==> src/rtl/sp_frame_unit.sv <==
// rtl/sp_frame_unit.sv - stack-pointer unit for a full-descending stack with push/pop and call/ret frames
module sp_frame_unit #(
  parameter int unsigned W        = 16,
  parameter int unsigned STEP     = 1,
  parameter int unsigned FRAME    = 2,
  parameter logic [W-1:0] SP_TOP   = 16'hFFFF,
  parameter logic [W-1:0] SP_LIMIT = 16'h0000
) (
  input  logic         clk,
  input  logic         rst_n,
  input  logic         push,
  input  logic         pop,
  input  logic         call,
  input  logic         ret,
  input  logic         err_clr,
  output logic [W-1:0] sp,
  output logic [W-1:0] mem_addr,
  output logic         mem_we,
  output logic         mem_re,
  output logic         busy,
  output logic         empty,
  output logic         full,
  output logic         overflow,
  output logic         underflow
);

  localparam int unsigned CW = (FRAME > 1) ? $clog2(FRAME) : 1;

  // Bounds are evaluated one bit wider than SP so no sum or difference can wrap.
  localparam logic [W:0]    STEP_X   = (W+1)'(STEP);
  localparam logic [W:0]    FSTEP_X  = (W+1)'(FRAME * STEP);
  localparam logic [W:0]    TOP_X    = {1'b0, SP_TOP};
  localparam logic [W:0]    LIMIT_X  = {1'b0, SP_LIMIT};
  localparam logic [W-1:0]  STEP_W   = W'(STEP);
  localparam logic [CW-1:0] LAST_CNT = CW'(FRAME - 1);

  typedef enum logic [1:0] {
    S_IDLE = 2'd0,
    S_CALL = 2'd1,
    S_RET  = 2'd2
  } state_t;

  state_t        state_q, state_d;
  logic [CW-1:0] cnt_q, cnt_d;
  logic [W-1:0]  sp_q, sp_d;
  logic [W-1:0]  addr_q, addr_d;
  logic          we_q, we_d;
  logic          re_q, re_d;
  logic          ovf_q, ovf_d;
  logic          unf_q, unf_d;

  logic [W:0] sp_x;
  logic       push_ok, pop_ok, call_ok, ret_ok;
  logic       set_ovf, set_unf;

  assign sp_x    = {1'b0, sp_q};
  assign push_ok = sp_x >= LIMIT_X + STEP_X;
  assign pop_ok  = sp_x + STEP_X <= TOP_X;
  assign call_ok = sp_x >= LIMIT_X + FSTEP_X;
  assign ret_ok  = sp_x + FSTEP_X <= TOP_X;

  // Command decode, frame sequencing and bounds checking.
  always_comb begin
    state_d = state_q;
    cnt_d   = cnt_q;
    sp_d    = sp_q;
    addr_d  = addr_q;
    we_d    = 1'b0;
    re_d    = 1'b0;
    set_ovf = 1'b0;
    set_unf = 1'b0;
    case (state_q)
      S_IDLE: begin
        if (call) begin
          if (call_ok) begin
            state_d = S_CALL;
            cnt_d   = '0;
            sp_d    = sp_q - STEP_W;
            addr_d  = sp_q - STEP_W;
            we_d    = 1'b1;
          end else begin
            set_ovf = 1'b1;
          end
        end else if (ret) begin
          if (ret_ok) begin
            state_d = S_RET;
            cnt_d   = '0;
            sp_d    = sp_q + STEP_W;
            addr_d  = sp_q;
            re_d    = 1'b1;
          end else begin
            set_unf = 1'b1;
          end
        end else if (push && pop) begin
          // Simultaneous push and pop cancel out: nothing moves, no flags.
        end else if (push) begin
          if (push_ok) begin
            sp_d   = sp_q - STEP_W;
            addr_d = sp_q - STEP_W;
            we_d   = 1'b1;
          end else begin
            set_ovf = 1'b1;
          end
        end else if (pop) begin
          if (pop_ok) begin
            sp_d   = sp_q + STEP_W;
            addr_d = sp_q;
            re_d   = 1'b1;
          end else begin
            set_unf = 1'b1;
          end
        end
      end
      S_CALL: begin
        if (cnt_q == LAST_CNT) begin
          state_d = S_IDLE;
        end else begin
          cnt_d  = cnt_q + 1'b1;
          sp_d   = sp_q - STEP_W;
          addr_d = sp_q - STEP_W;
          we_d   = 1'b1;
        end
      end
      S_RET: begin
        if (cnt_q == LAST_CNT) begin
          state_d = S_IDLE;
        end else begin
          cnt_d  = cnt_q + 1'b1;
          sp_d   = sp_q + STEP_W;
          addr_d = sp_q;
          re_d   = 1'b1;
        end
      end
      default: state_d = S_IDLE;
    endcase
    // A new error wins over a coincident clear.
    ovf_d = (ovf_q & ~err_clr) | set_ovf;
    unf_d = (unf_q & ~err_clr) | set_unf;
  end

  // State and output registers; reset overrides everything, including an in-flight frame.
  always_ff @(posedge clk) begin
    if (!rst_n) begin
      state_q <= S_IDLE;
      cnt_q   <= '0;
      sp_q    <= SP_TOP;
      addr_q  <= '0;
      we_q    <= 1'b0;
      re_q    <= 1'b0;
      ovf_q   <= 1'b0;
      unf_q   <= 1'b0;
    end else begin
      state_q <= state_d;
      cnt_q   <= cnt_d;
      sp_q    <= sp_d;
      addr_q  <= addr_d;
      we_q    <= we_d;
      re_q    <= re_d;
      ovf_q   <= ovf_d;
      unf_q   <= unf_d;
    end
  end

  assign sp        = sp_q;
  assign mem_addr  = addr_q;
  assign mem_we    = we_q;
  assign mem_re    = re_q;
  assign busy      = (state_q != S_IDLE);
  assign empty     = (sp_q == SP_TOP);
  assign full      = sp_x < LIMIT_X + STEP_X;
  assign overflow  = ovf_q;
  assign underflow = unf_q;

endmodule

==> config.mk <==
export PLATFORM = asap7
export DESIGN_NAME = sp_frame_unit
export DESIGN_NICKNAME = d
export VERILOG_FILES = /design/src/rtl/sp_frame_unit.sv
export SDC_FILE = /design/constraint.sdc
export NUM_CORES = 1
export LEC_CHECK = 0
export BUFFER_PORTS_ARGS = -buffer_cell BUFx2_ASAP7_75t_R
export CAP_MARGIN = 10
export CORE_MARGIN = 1
export CORE_UTILIZATION = 53
export CORNER = BC
export DETAILED_ROUTE_END_ITERATION = 16
export PLACE_DENSITY = 0.78
export RECOVER_POWER = 50
export SYNTH_ARGS = -nofsm -noshare
export SYNTH_HDL_FRONTEND = slang
export SYNTH_SLANG_ARGS = --single-unit
==> constraint.sdc <==
# times in ps, capacitances in fF
create_clock -name clk -period 250 [get_ports clk]
set_clock_uncertainty 5 [all_clocks]
set_input_delay 50 -clock clk [delete_from_list [all_inputs] [get_ports clk]]
set_output_delay 50 -clock clk [all_outputs]
set_load 2 [all_outputs]
==> summary.md, run 1 <==
| Metric | Value |
|---|---|
| Status | finished, final reports clean |
| Final ANT Viol Nets | 0 |
| Clock tree buffer depth | 2 |
| Gate Count Post-Synth | 382 |
| Global Route Usage Sum | 9.63% |
| Via count | 3,642 |
| Die Y | 11.1 µm |
| Io pins | 46 |
| Diode count | 0 |
| Final slew viol count | 0 |
| Post-Syn Area | 44.3 µm² |
| CTS clock-pin slew for the worst setup and hold paths | 29 ps |
| CTS root buf | BUFx2 |
| Leakage power | 0.0357 µW |
| Crit path DAT | 270 ps |
| # clock sinks | 39 |
| Crit share post-route | 98.3% |
| Overflow after GRT | 0 |
| Critical Path Fanout Max | 10 |
| RR Startpoint | sp[4]$_SDFFE_PN1P_ |
| Post-layout min period | 246 ps |
| Top cell type's share of synthesized area | 25.7% |
| H-tree levels | 2 |
| Power Density | 40,400 nW/µm² |
| RR Endpoint | mem_addr[14]$_SDFFE_PN0P_ |
| Async SR Flop Fraction | 0% |
| Final Util | 64.7% |
| Routed WL per cell | 1.87 µm |
| Most frequent cell after synthesis | INVx1 |
| First-pass DRT Iterations | 4 |
| Clock latency on the worst-skew pair | 41 ps |
| Worst path required time | 274 ps |
| WL final | 967 µm |
| Worst VDD drop | 8.35 mV |
| Synth Warn # | 1 |
| Die area | 124 µm² |
| Top cells by count, synth | 51 x INVx1, 39 x DFFHQNx1, 27 x NAND2x1, 24 x BUFx2 |
| Syn avg cell area | 0.116 µm² |
| # fillers | 461 |
| Setup CP Type | reg2reg |
| CORE AREA | 80.8 µm² |
| Count of input and output buffers | 45 |
| Maximum clock frequency | 4070 MHz |
| Dominant synthesized flop cell | DFFHQNx1 |
| Final setup viols | 0 |
| Max_cap viols | 0 |
| Unrepaired setup endpoints after global routing | no |
| Number of nets in the layout | 457 |
| Critical Path End | mem_addr[14]$_SDFFE_PN0P_ |
| Setup_tns | 0 ps |
| First-pass GRT wire length | 1.56 mm |
| Num CTS Buffers | 5 |
| R2r setup slk | 4 ps |
| Hold Crit Depth | 3 |
| Synth area leaders | DFFHQNx1 26%, XNOR2x2 8.0%, NAND2x1 5.3%, INVx1 5.0%, OA211x2 5.0% |
| Register area share after synthesis | 25.7% |
| # rows | 33 |
| Critical Path Sink Type | flip-flop |
| Area growth, synth to finish | 18.1% |
| FF-to-FF path depth | 8 |
| TritonCTS clock tree | done |
| Fraction of layout cells with a size suffix above 1 | 44.6% |
| DPL Wire Length | 727 µm |
| CP Launch Point | sp[4]$_SDFFE_PN1P_ |
| Largest area contributor in the netlist | DFFHQNx1 |
| Gpl congestion | 0.595 |
| Worst-Margin Slew | 71.6 ps |
| Startpoint type of the worst setup path | flip-flop |
| Relative slew margins | 77.6% |
| Net count after synthesis | 389 |
| Hold Crit Class | in2reg |
| Vias in the first global route | 3,374 |
| Post-synthesis register bit count | 39 |
| Largest net degree at the start of global routing | 30 |
| DR DRC count | 0 |
| Netlist cell types | 34 |
| Die width | 11.1 µm |
| Vias/cell | 7.04 |
| Fin. Hold Viols | 0 |
| First DRT Iteration DRCs | 80 |
| Min-Delay Startpoint | err_clr |
| Initial Util | 54.7% |
cells in the final DEF, fill, tap and decap left out, types with 3 or more instances in the layout:
master    synthesis  routed
INVx1            51      51
AND3x1           22      22
AO221x1           3       3
BUFx3            10      46
OA21x2           19      19
OR4x1             9       9
XNOR2x2          22      22
OR2x2             4       4
BUFx2            24      52
OAI21x1          15      15
OA211x2          19      19
AOI211x1          3       3
DFFHQNx2          0       3
AOI21x1           9       9
NOR2x1            6       5
BUFx6f            2       5
OR3x1            22      22
AND2x2           20      20
AND4x1           16      16
AO21x1           19      19
NAND2x1          27      26
DFFHQNx1         39      36
AO211x2           3       3
AND5x1            4       4
critical path: stages (launching register included):
cell      delay [ps]
DFFHQNx1          45
BUFx3             18
AND4x1            27
AND4x1            27
OA211x2           24
AOI211x1          24
BUFx6f            23
OA211x2           28
AOI211x1          10
per-layer routing:
| layer | vias to the layer above | part of all wire, % | routed length, µm | GRT usage (%) |
|---|---|---|---|---|
| M1 | 1445 | - | - | - |
| M4 | 28 | 10 | 101 | 2.84 |
| M6 | 0 | 0 | 0 | 0 |
| M5 | 0 | 2.5 | 24 | 2.04 |
| M2 | 1941 | 37 | 356 | 21.7 |
| M3 | 228 | 50 | 485 | 19.8 |
| M7 | - | 0 | 0 | 0 |
cell families after synthesis:
logic type / share of synthesized area, %
XOR/XNOR: 8.34
adder cells (fa/ha/maj): 0.297
buffers and inverters: 11.9
AO/OA/AOI/OAI: 25.4
AND/OR/NAND/NOR: 28.4
flip-flops: 25.7
final cells by class:
cell class / count / area [µm²] / area share [%]
multi-input cells: 255 / 27.7 / 53.1
flip-flops and latches: 39 / 11.4 / 21.8
repair buffers: 98 / 8.18 / 15.6
inverters: 51 / 2.23 / 4.27
well taps: 66 / 1.92 / 3.68
clock buffers: 7 / 0.714 / 1.37
clock inverters: 1 / 0.0729 / 0.139
sequential cells by signal, summed over array words and instances, names as in the netlist:
register,cells
state_q,2
mem_we,1
overflow,1
mem_re,1
mem_addr,16
sp,16
cnt_q,1
underflow,1
worst min path at each step:
stage,to,slack (ps)
5_1_grt,overflow$_SDFF_PN0_,23
3_3_place_gp,mem_addr[14]$_SDFFE_PN0P_,35
4_1_cts,overflow$_SDFF_PN0_,24
3_5_place_dp,mem_addr[14]$_SDFFE_PN0P_,35
2_1_floorplan,mem_addr[14]$_SDFFE_PN0P_,34
6_report,underflow$_SDFF_PN0_,24
power breakdown:
part	switching [µW]	internal [µW]	total [µW]
registers	69.7	409	479
logic	712	770	1480
clock network	84.4	66.0	150
total	866	1240	2110
stage by stage:
stage,area [µm²],setup slack [ps],cells,hold slack [ps],total power (µW)
2_1_floorplan,44.3,-3.91,382,33.9,1640
6_report,52.3,4.37,517,24.4,2110
3_5_place_dp,50.2,6.43,497,35.4,1900
3_3_place_gp,50.2,11.6,497,35.4,1890
5_1_grt,52.3,0.0894,517,23.1,2180
4_1_cts,52.0,0.845,516,23.8,2090
what timing repair did:
action / in CTS / in global routing
pin swaps: 2 / 2
gates resized for setup: 3 / 6
endpoints found under the setup margin: 1 / 9
hold endpoints to repair: 0 / 0
hold buffers: 0 / 0
setup buffers: 11 / 1
(Power assumes the default switching activity.)
==> inputs of run 2 (changes only) <==
--- a/config.mk
+++ b/config.mk
@@ -17,2 +17,3 @@
 export SYNTH_HDL_FRONTEND = slang
 export SYNTH_SLANG_ARGS = --single-unit
+export TNS_END_PERCENT = 100
--- a/constraint.sdc
+++ b/constraint.sdc
@@ -4,3 +4,3 @@
 set_input_delay 50 -clock clk [delete_from_list [all_inputs] [get_ports clk]]
 set_output_delay 50 -clock clk [all_outputs]
-set_load 2 [all_outputs]
+set_load 1 [all_outputs]
==> run 2 against run 1 <==
  * Critical path depth down 3
  * Flip-flop and latch count stayed put
  * Setup slack lost 2.6 ps
  * Clock power barely moved
  * Utilization decreased by 0.43 points
  * Largest cell class unchanged
  * Sequential share of layout area rose by 0.15 points
  * Via count shrank 1.7%
  * Sequential power about the same
  * Total power decreased by 2.5%
  * Non-clock buffer count shrank 3
==> summary.md, run 2 (synthesis results as in run 1) <==
| Metric | Value |
|---|---|
| Status | finished, final reports clean |
| Vias/cell | 6.97 |
| Die width | 11.1 µm |
| DR DRC count | 0 |
| Register area | 11.4 µm² |
| Hold Crit Class | in2reg |
| Leakage power | 0.0353 µW |
| Maximum clock frequency | 4030 MHz |
| Diode count | 0 |
| Vias in the first global route | 3,348 |
| Critical Path Sink Type | output pin |
| Overflow after GRT | 0 |
| Io pins | 46 |
| First-pass GRT wire length | 1.55 mm |
| Crit share post-route | 99.3% |
| Setup CP Type | reg2out |
| Critical Path Fanout Max | 2 |
| Worst hold slack | 24.3 ps |
| Final ANT Viol Nets | 0 |
| Clock tree buffer depth | 2 |
| Die Y | 11.1 µm |
| Global Route Usage Sum | 9.57% |
| Post-route cell area | 51.9 µm² |
| Routed WL per cell | 1.86 µm |
| Power Density | 39,600 nW/µm² |
| Fraction of layout cells with a size suffix above 1 | 44.0% |
| Worst path required time | 195 ps |
| Count of input and output buffers | 45 |
| Initial Util | 54.7% |
| CTS clock-pin slew for the worst setup and hold paths | 29 ps |
| Number of nets in the layout | 454 |
| Clock latency on the worst-skew pair | 41 ps |
| Dpl cell area | 50.2 µm² |
| Commonest non-fill, non-tap cell in the layout | BUFx2 |
| Final slew viol count | 0 |
| First DRT Iteration DRCs | 77 |
| # fillers | 467 |
| Commonest cells after routing, fill and taps aside | 54 x BUFx2, 51 x INVx1, 41 x BUFx3 |
| Crit path DAT | 193 ps |
| First-pass DRT Iterations | 4 |
| Max_cap viols | 0 |
| Largest net degree at the start of global routing | 30 |
| Startpoint type of the worst setup path | flip-flop |
| Area growth, synth to finish | 17.3% |
| Die area | 124 µm² |
| Num CTS Buffers | 5 |
| Post-layout min period | 248 ps |
| Worst-Margin Slew | 72.5 ps |
| WL final | 954 µm |
| Multi-input gate area | 27.7 µm² |
| TritonCTS clock tree | done |
| Via count | 3,581 |
| Setup_tns | 0 ps |
| # rows | 33 |
| Relative slew margins | 77.4% |
| Worst VDD drop | 8.30 mV |
| H-tree levels | 2 |
| # clock sinks | 39 |
| CTS root buf | BUFx2 |
| DPL Wire Length | 727 µm |
| Final setup viols | 0 |
| CORE AREA | 80.8 µm² |
| Fin. Hold Viols | 0 |
| Unrepaired setup endpoints after global routing | yes |
| # hold bufs at CTS | 0 |
| Gpl congestion | 0.595 |
## run 2: cell count changes in the layout (fill, tap and decap cells not counted)
cell | previous run | this run
BUFx3 | 46 | 41
BUFx2 | 52 | 54
NOR2x1 | 5 | 6
NOR2x2 | 1 | 0
## run 2: path summary, 6_finish.rpt
path / from / end / slack (ps) / cells after the start
min: err_clr / underflow$_SDFF_PN0_ / 24 / 3
min reg2reg: mem_addr[14]$_SDFFE_PN0P_ / mem_addr[14]$_SDFFE_PN0P_ / 37 / 1
max: sp[3]$_SDFFE_PN1P_ / empty / 2 / 5
max reg2reg: sp[2]$_SDFFE_PN1P_ / mem_addr[14]$_SDFFE_PN0P_ / 5 / 8
## run 2: report_power, final
group          switching [µW]  internal, µW
clock network            84.3          66.0
logic                     668           759
registers                72.2           409
## run 2: cell type report
cell class / instances / area share, %
repair buffers: 95 / 15.2
clock buffers: 7 / 1.38
well taps: 66 / 3.71
clock inverters: 1 / 0.140
inverters: 51 / 4.30
flip-flops and latches: 39 / 22.0
multi-input cells: 255 / 53.3
## run 2: per-stage QoR
step | power, µW | cells | worst slack [ps] | utilization, %
final | 2060 | 514 | 1.81 | 64.2
after global routing | 2130 | 514 | -4.26 | 64.2
after CTS | 2040 | 512 | 0.846 | 63.9
after detailed placement | 1860 | 497 | 6.43 | 62.2
after global placement | 1850 | 497 | 11.6 | 62.2
after floorplan | 1600 | 382 | -3.91 | -
## run 2: worst max-delay path, stage by stage, from the launching register on
cell	delay, ps
DFFHQNx2	46
OR5x1	37
OR3x1	27
BUFx3	16
NOR2x1	10
BUFx2	16
## run 2: layer usage
layer  vias up  routed length, µm  track usage (%)  share of wire, %
M4          27                100             2.78                10
M1        1439                  -                -                 -
M6           0                  0                0                 0
M5           0                 23             2.04               2.4
M2        1896                351             21.5                37
M3         219                478             19.8                50
M7           -                  0                0                 0
## run 2: repair_timing
action / in CTS / in global routing
setup buffers: 7 / 2
gates resized for setup: 3 / 4
setup endpoints to repair: 1 / 8
pin swaps: 0 / 2
hold endpoints to repair: 0 / 0
==> inputs of run 3 (changes only) <==
- ABC_AREA: unset -> 1
- CAP_MARGIN: 10 -> 0
- CORE_UTILIZATION: 53 -> 54
==> run 3 against run 2 <==
  * Combinational power shrank 33%
  * Utilization shrank 1.2 points
  * Setup slack gained 5.5 ps
  * Die area grew 20%
  * Flip-flop and latch count is the same
  * Critical path depth grew 1
  * First-iteration DRC count shrank 34%
  * Fmax grew 2.2%
  * Highest routed layer unchanged
==> summary.md, run 3 <==
| Metric | Value |
|---|---|
| Netlist cell types | 27 |
| Global Route Usage Sum | 9.41% |
| Clock tree buffer depth | 2 |
| Leakage power | 0.0407 µW |
| Worst path required time | 195 ps |
| DR DRC count | 0 |
| Post-Syn Area | 56.4 µm² |
| RR Endpoint | mem_addr[9]$_SDFFE_PN0P_ |
| Status | finished, final reports clean |
| Num CTS Buffers | 5 |
| Register area | 11.5 µm² |
| Final ANT Viol Nets | 0 |
| Max_cap viols | 0 |
| Post-Layout Cell Count | 651 |
| Largest family of logic cells by synthesized area | simple AND/OR/NAND/NOR gates |
| FF-to-FF path depth | 12 |
| Post-Place Cells | 628 |
| Syn avg cell area | 0.111 µm² |
| Number of nets in the layout | 585 |
| Synth area leaders | DFFHQNx1 20%, NOR2x1 14%, NAND2x1 13%, OAI21x1 9.3%, AOI21x1 8.3% |
| Setup CP Type | reg2out |
| First-pass DRT Iterations | 3 |
| Final Util | 63.0% |
| Final slew viol count | 0 |
| Top cells by count, synth | 90 x NOR2x1, 84 x NAND2x1, 62 x INVx1, 45 x OAI21x1, 40 x AOI21x1 |
| Diode count | 0 |
| Hold Crit Depth | 3 |
| Gpl congestion | 0.602 |
| Top cell type's share of synthesized area | 20.2% |
| Routed WL per cell | 1.69 µm |
| # clock sinks | 39 |
| Dominant synthesized flop cell | DFFHQNx1 |
| Area growth, synth to finish | 13.3% |
| Critical Path Sink Type | output pin |
| Relative slew margins | 76.1% |
| Commonest cells after routing, fill and taps aside | 88 x NOR2x1, 82 x NAND2x1, 61 x INVx1 |
| First-pass GRT wire length | 1.85 mm |
| Async SR Flop Fraction | 0% |
| Count of input and output buffers | 45 |
| Net count after synthesis | 514 |
| Die Y | 12.2 µm |
| # fillers | 573 |
| Unrepaired setup endpoints after global routing | yes |
| Post-layout min period | 243 ps |
| Min-Delay Startpoint | err_clr |
| Gate Count Post-Synth | 507 |
| XOR/XNOR share of the synthesized area | 3.98% |
| Hold Crit Class | in2reg |
| Fraction of layout cells with a size suffix above 1 | 29.5% |
| Simple logic cell fraction of the synthesized area | 40.4% |
| Adder-cell share of the synthesized area | 0% |
| Final setup viols | 0 |
| Largest area contributor in the netlist | DFFHQNx1 |
| WL final | 1.10 mm |
| Worst-Margin Slew | 76.5 ps |
| Register area share after synthesis | 20.2% |
| RR Startpoint | sp[8]$_SDFFE_PN1P_ |
| CTS root buf | BUFx2 |
| TritonCTS clock tree | done |
| Vias in the first global route | 3,935 |
| Maximum clock frequency | 4120 MHz |
| Commonest non-fill, non-tap cell in the layout | NOR2x1 |
| Io pins | 46 |
| Die width | 12.2 µm |
| Sink of the worst hold path | overflow$_SDFF_PN0_ |
| Synth Warn # | 1 |
| Crit path DAT | 188 ps |
| Critical Path Fanout Max | 4 |
| # hold bufs at CTS | 0 |
| Startpoint type of the worst setup path | flip-flop |
| Largest net degree at the start of global routing | 23 |
| Post-route cell area | 63.9 µm² |
| Most frequent cell after synthesis | NOR2x1 |
| Overflow after GRT | 0 |
| Die area | 149 µm² |
| Worst VDD drop | 6.02 mV |
| Compound-Gate Fraction of Synth Area | 24.3% |
| Initial Util | 55.6% |
| H-tree levels | 2 |
| Clock latency on the worst-skew pair | 40 ps |
| Vias/cell | 6.53 |
| Post-synthesis register bit count | 39 |
| Multi-input gate area | 39.0 µm² |
| First DRT Iteration DRCs | 51 |
| Dpl cell area | 61.5 µm² |
| Via count | 4,248 |
| Fin. Hold Viols | 0 |
| CORE AREA | 101 µm² |
| DPL Wire Length | 866 µm |
| R2r setup slk | 8 ps |
| CTS clock-pin slew for the worst setup and hold paths | 26 ps |
| # rows | 37 |
| Crit share post-route | 97.1% |
| Power Density | 22,800 nW/µm² |
-- run 3: cell count changes in the layout (fill, tap and decap cells not counted), sizes merged, moves of 19 or more --
cell and change:
NOR2 +92, NAND2 +73, AOI21 +31, OAI21 +30, XNOR2 -22, OA211 -19, OR3 -19
-- run 3: power by group --
group          internal, µW  total (µW)  switching [µW]
logic                   405         964             559
clock network          32.3         109            76.8
registers               328         386            57.6
-- run 3: cells by family (layout without fill, tap and decap cells) --
| kind of cell | Yosys count | count (layout) |
|---|---|---|
| buffers and inverters | 96 | 166 |
| and+or+nand+nor | 233 | 233 |
| AOI/OAI and AO/OA | 125 | 125 |
| xor gates and xnor gates | 14 | 14 |
| DFF | 39 | 39 |
-- run 3: area by class of cell --
type / instances / share of cell area, %
well taps: 74 / 3.38
flip-flops and latches: 39 / 18.0
inverters: 67 / 4.72
clock buffers: 6 / 0.684
repair buffers: 93 / 12.3
multi-input cells: 372 / 60.9
-- run 3: how the worst max path moves through the flow --
stage	endpoint	from	cells after the start	slack (ps)
final	full	sp[1]$_SDFFE_PN1P_	6	7
after global routing	full	sp[1]$_SDFFE_PN1P_	6	-3
after CTS	full	sp[3]$_SDFFE_PN1P_	6	0.4
after detailed placement	mem_addr[13]$_SDFFE_PN0P_	sp[1]$_SDFFE_PN1P_	9	4
after global placement	mem_addr[13]$_SDFFE_PN0P_	sp[1]$_SDFFE_PN1P_	9	9
after floorplan	sp[7]$_SDFFE_PN1P_	sp[0]$_SDFFE_PN1P_	10	16
-- run 3: routing by layer --
layer  share of wire [%]  GRT usage [%]  vias up  wire length (µm)
M4                   8.5           2.11       37                94
M6                     0              0        0                 0
M3                    51           19.8      217               558
M7                     0              0        -                 0
M5                   2.8           2.40        0                31
M2                    38           21.1     2275               418
M1                     -              -     1719                 -
-- run 3: stage by stage --
step                      total power (µW)  setup slack, ps  hold WS, ps  setup TNS (ps)
after floorplan                       1190             15.7         30.2               0
after global placement                1290             9.49         31.2               0
after detailed placement              1300             4.37         31.4               0
after CTS                             1460            0.414         26.8               0
after global routing                  1510            -2.60         25.8           -3.74
final                                 1460             7.27         28.2               0
-- run 3: worst max-delay path, cell delays in order, from the launching register on --
cell	delay, ps
DFFHQNx2	55
NAND2x2	15
NOR2x2	16
NAND2x2	16
NOR2x2	12
AND3x1	16
BUFx2	15
-- run 3: timing repair --
action / CTS / global route
cloned: 0 / 0
endpoints found under the hold margin: 0 / 0
gates resized for setup: 11 / 2
endpoints found under the setup margin: 2 / 2
setup buffers: 14 / 3
pin swaps: 2 / 2
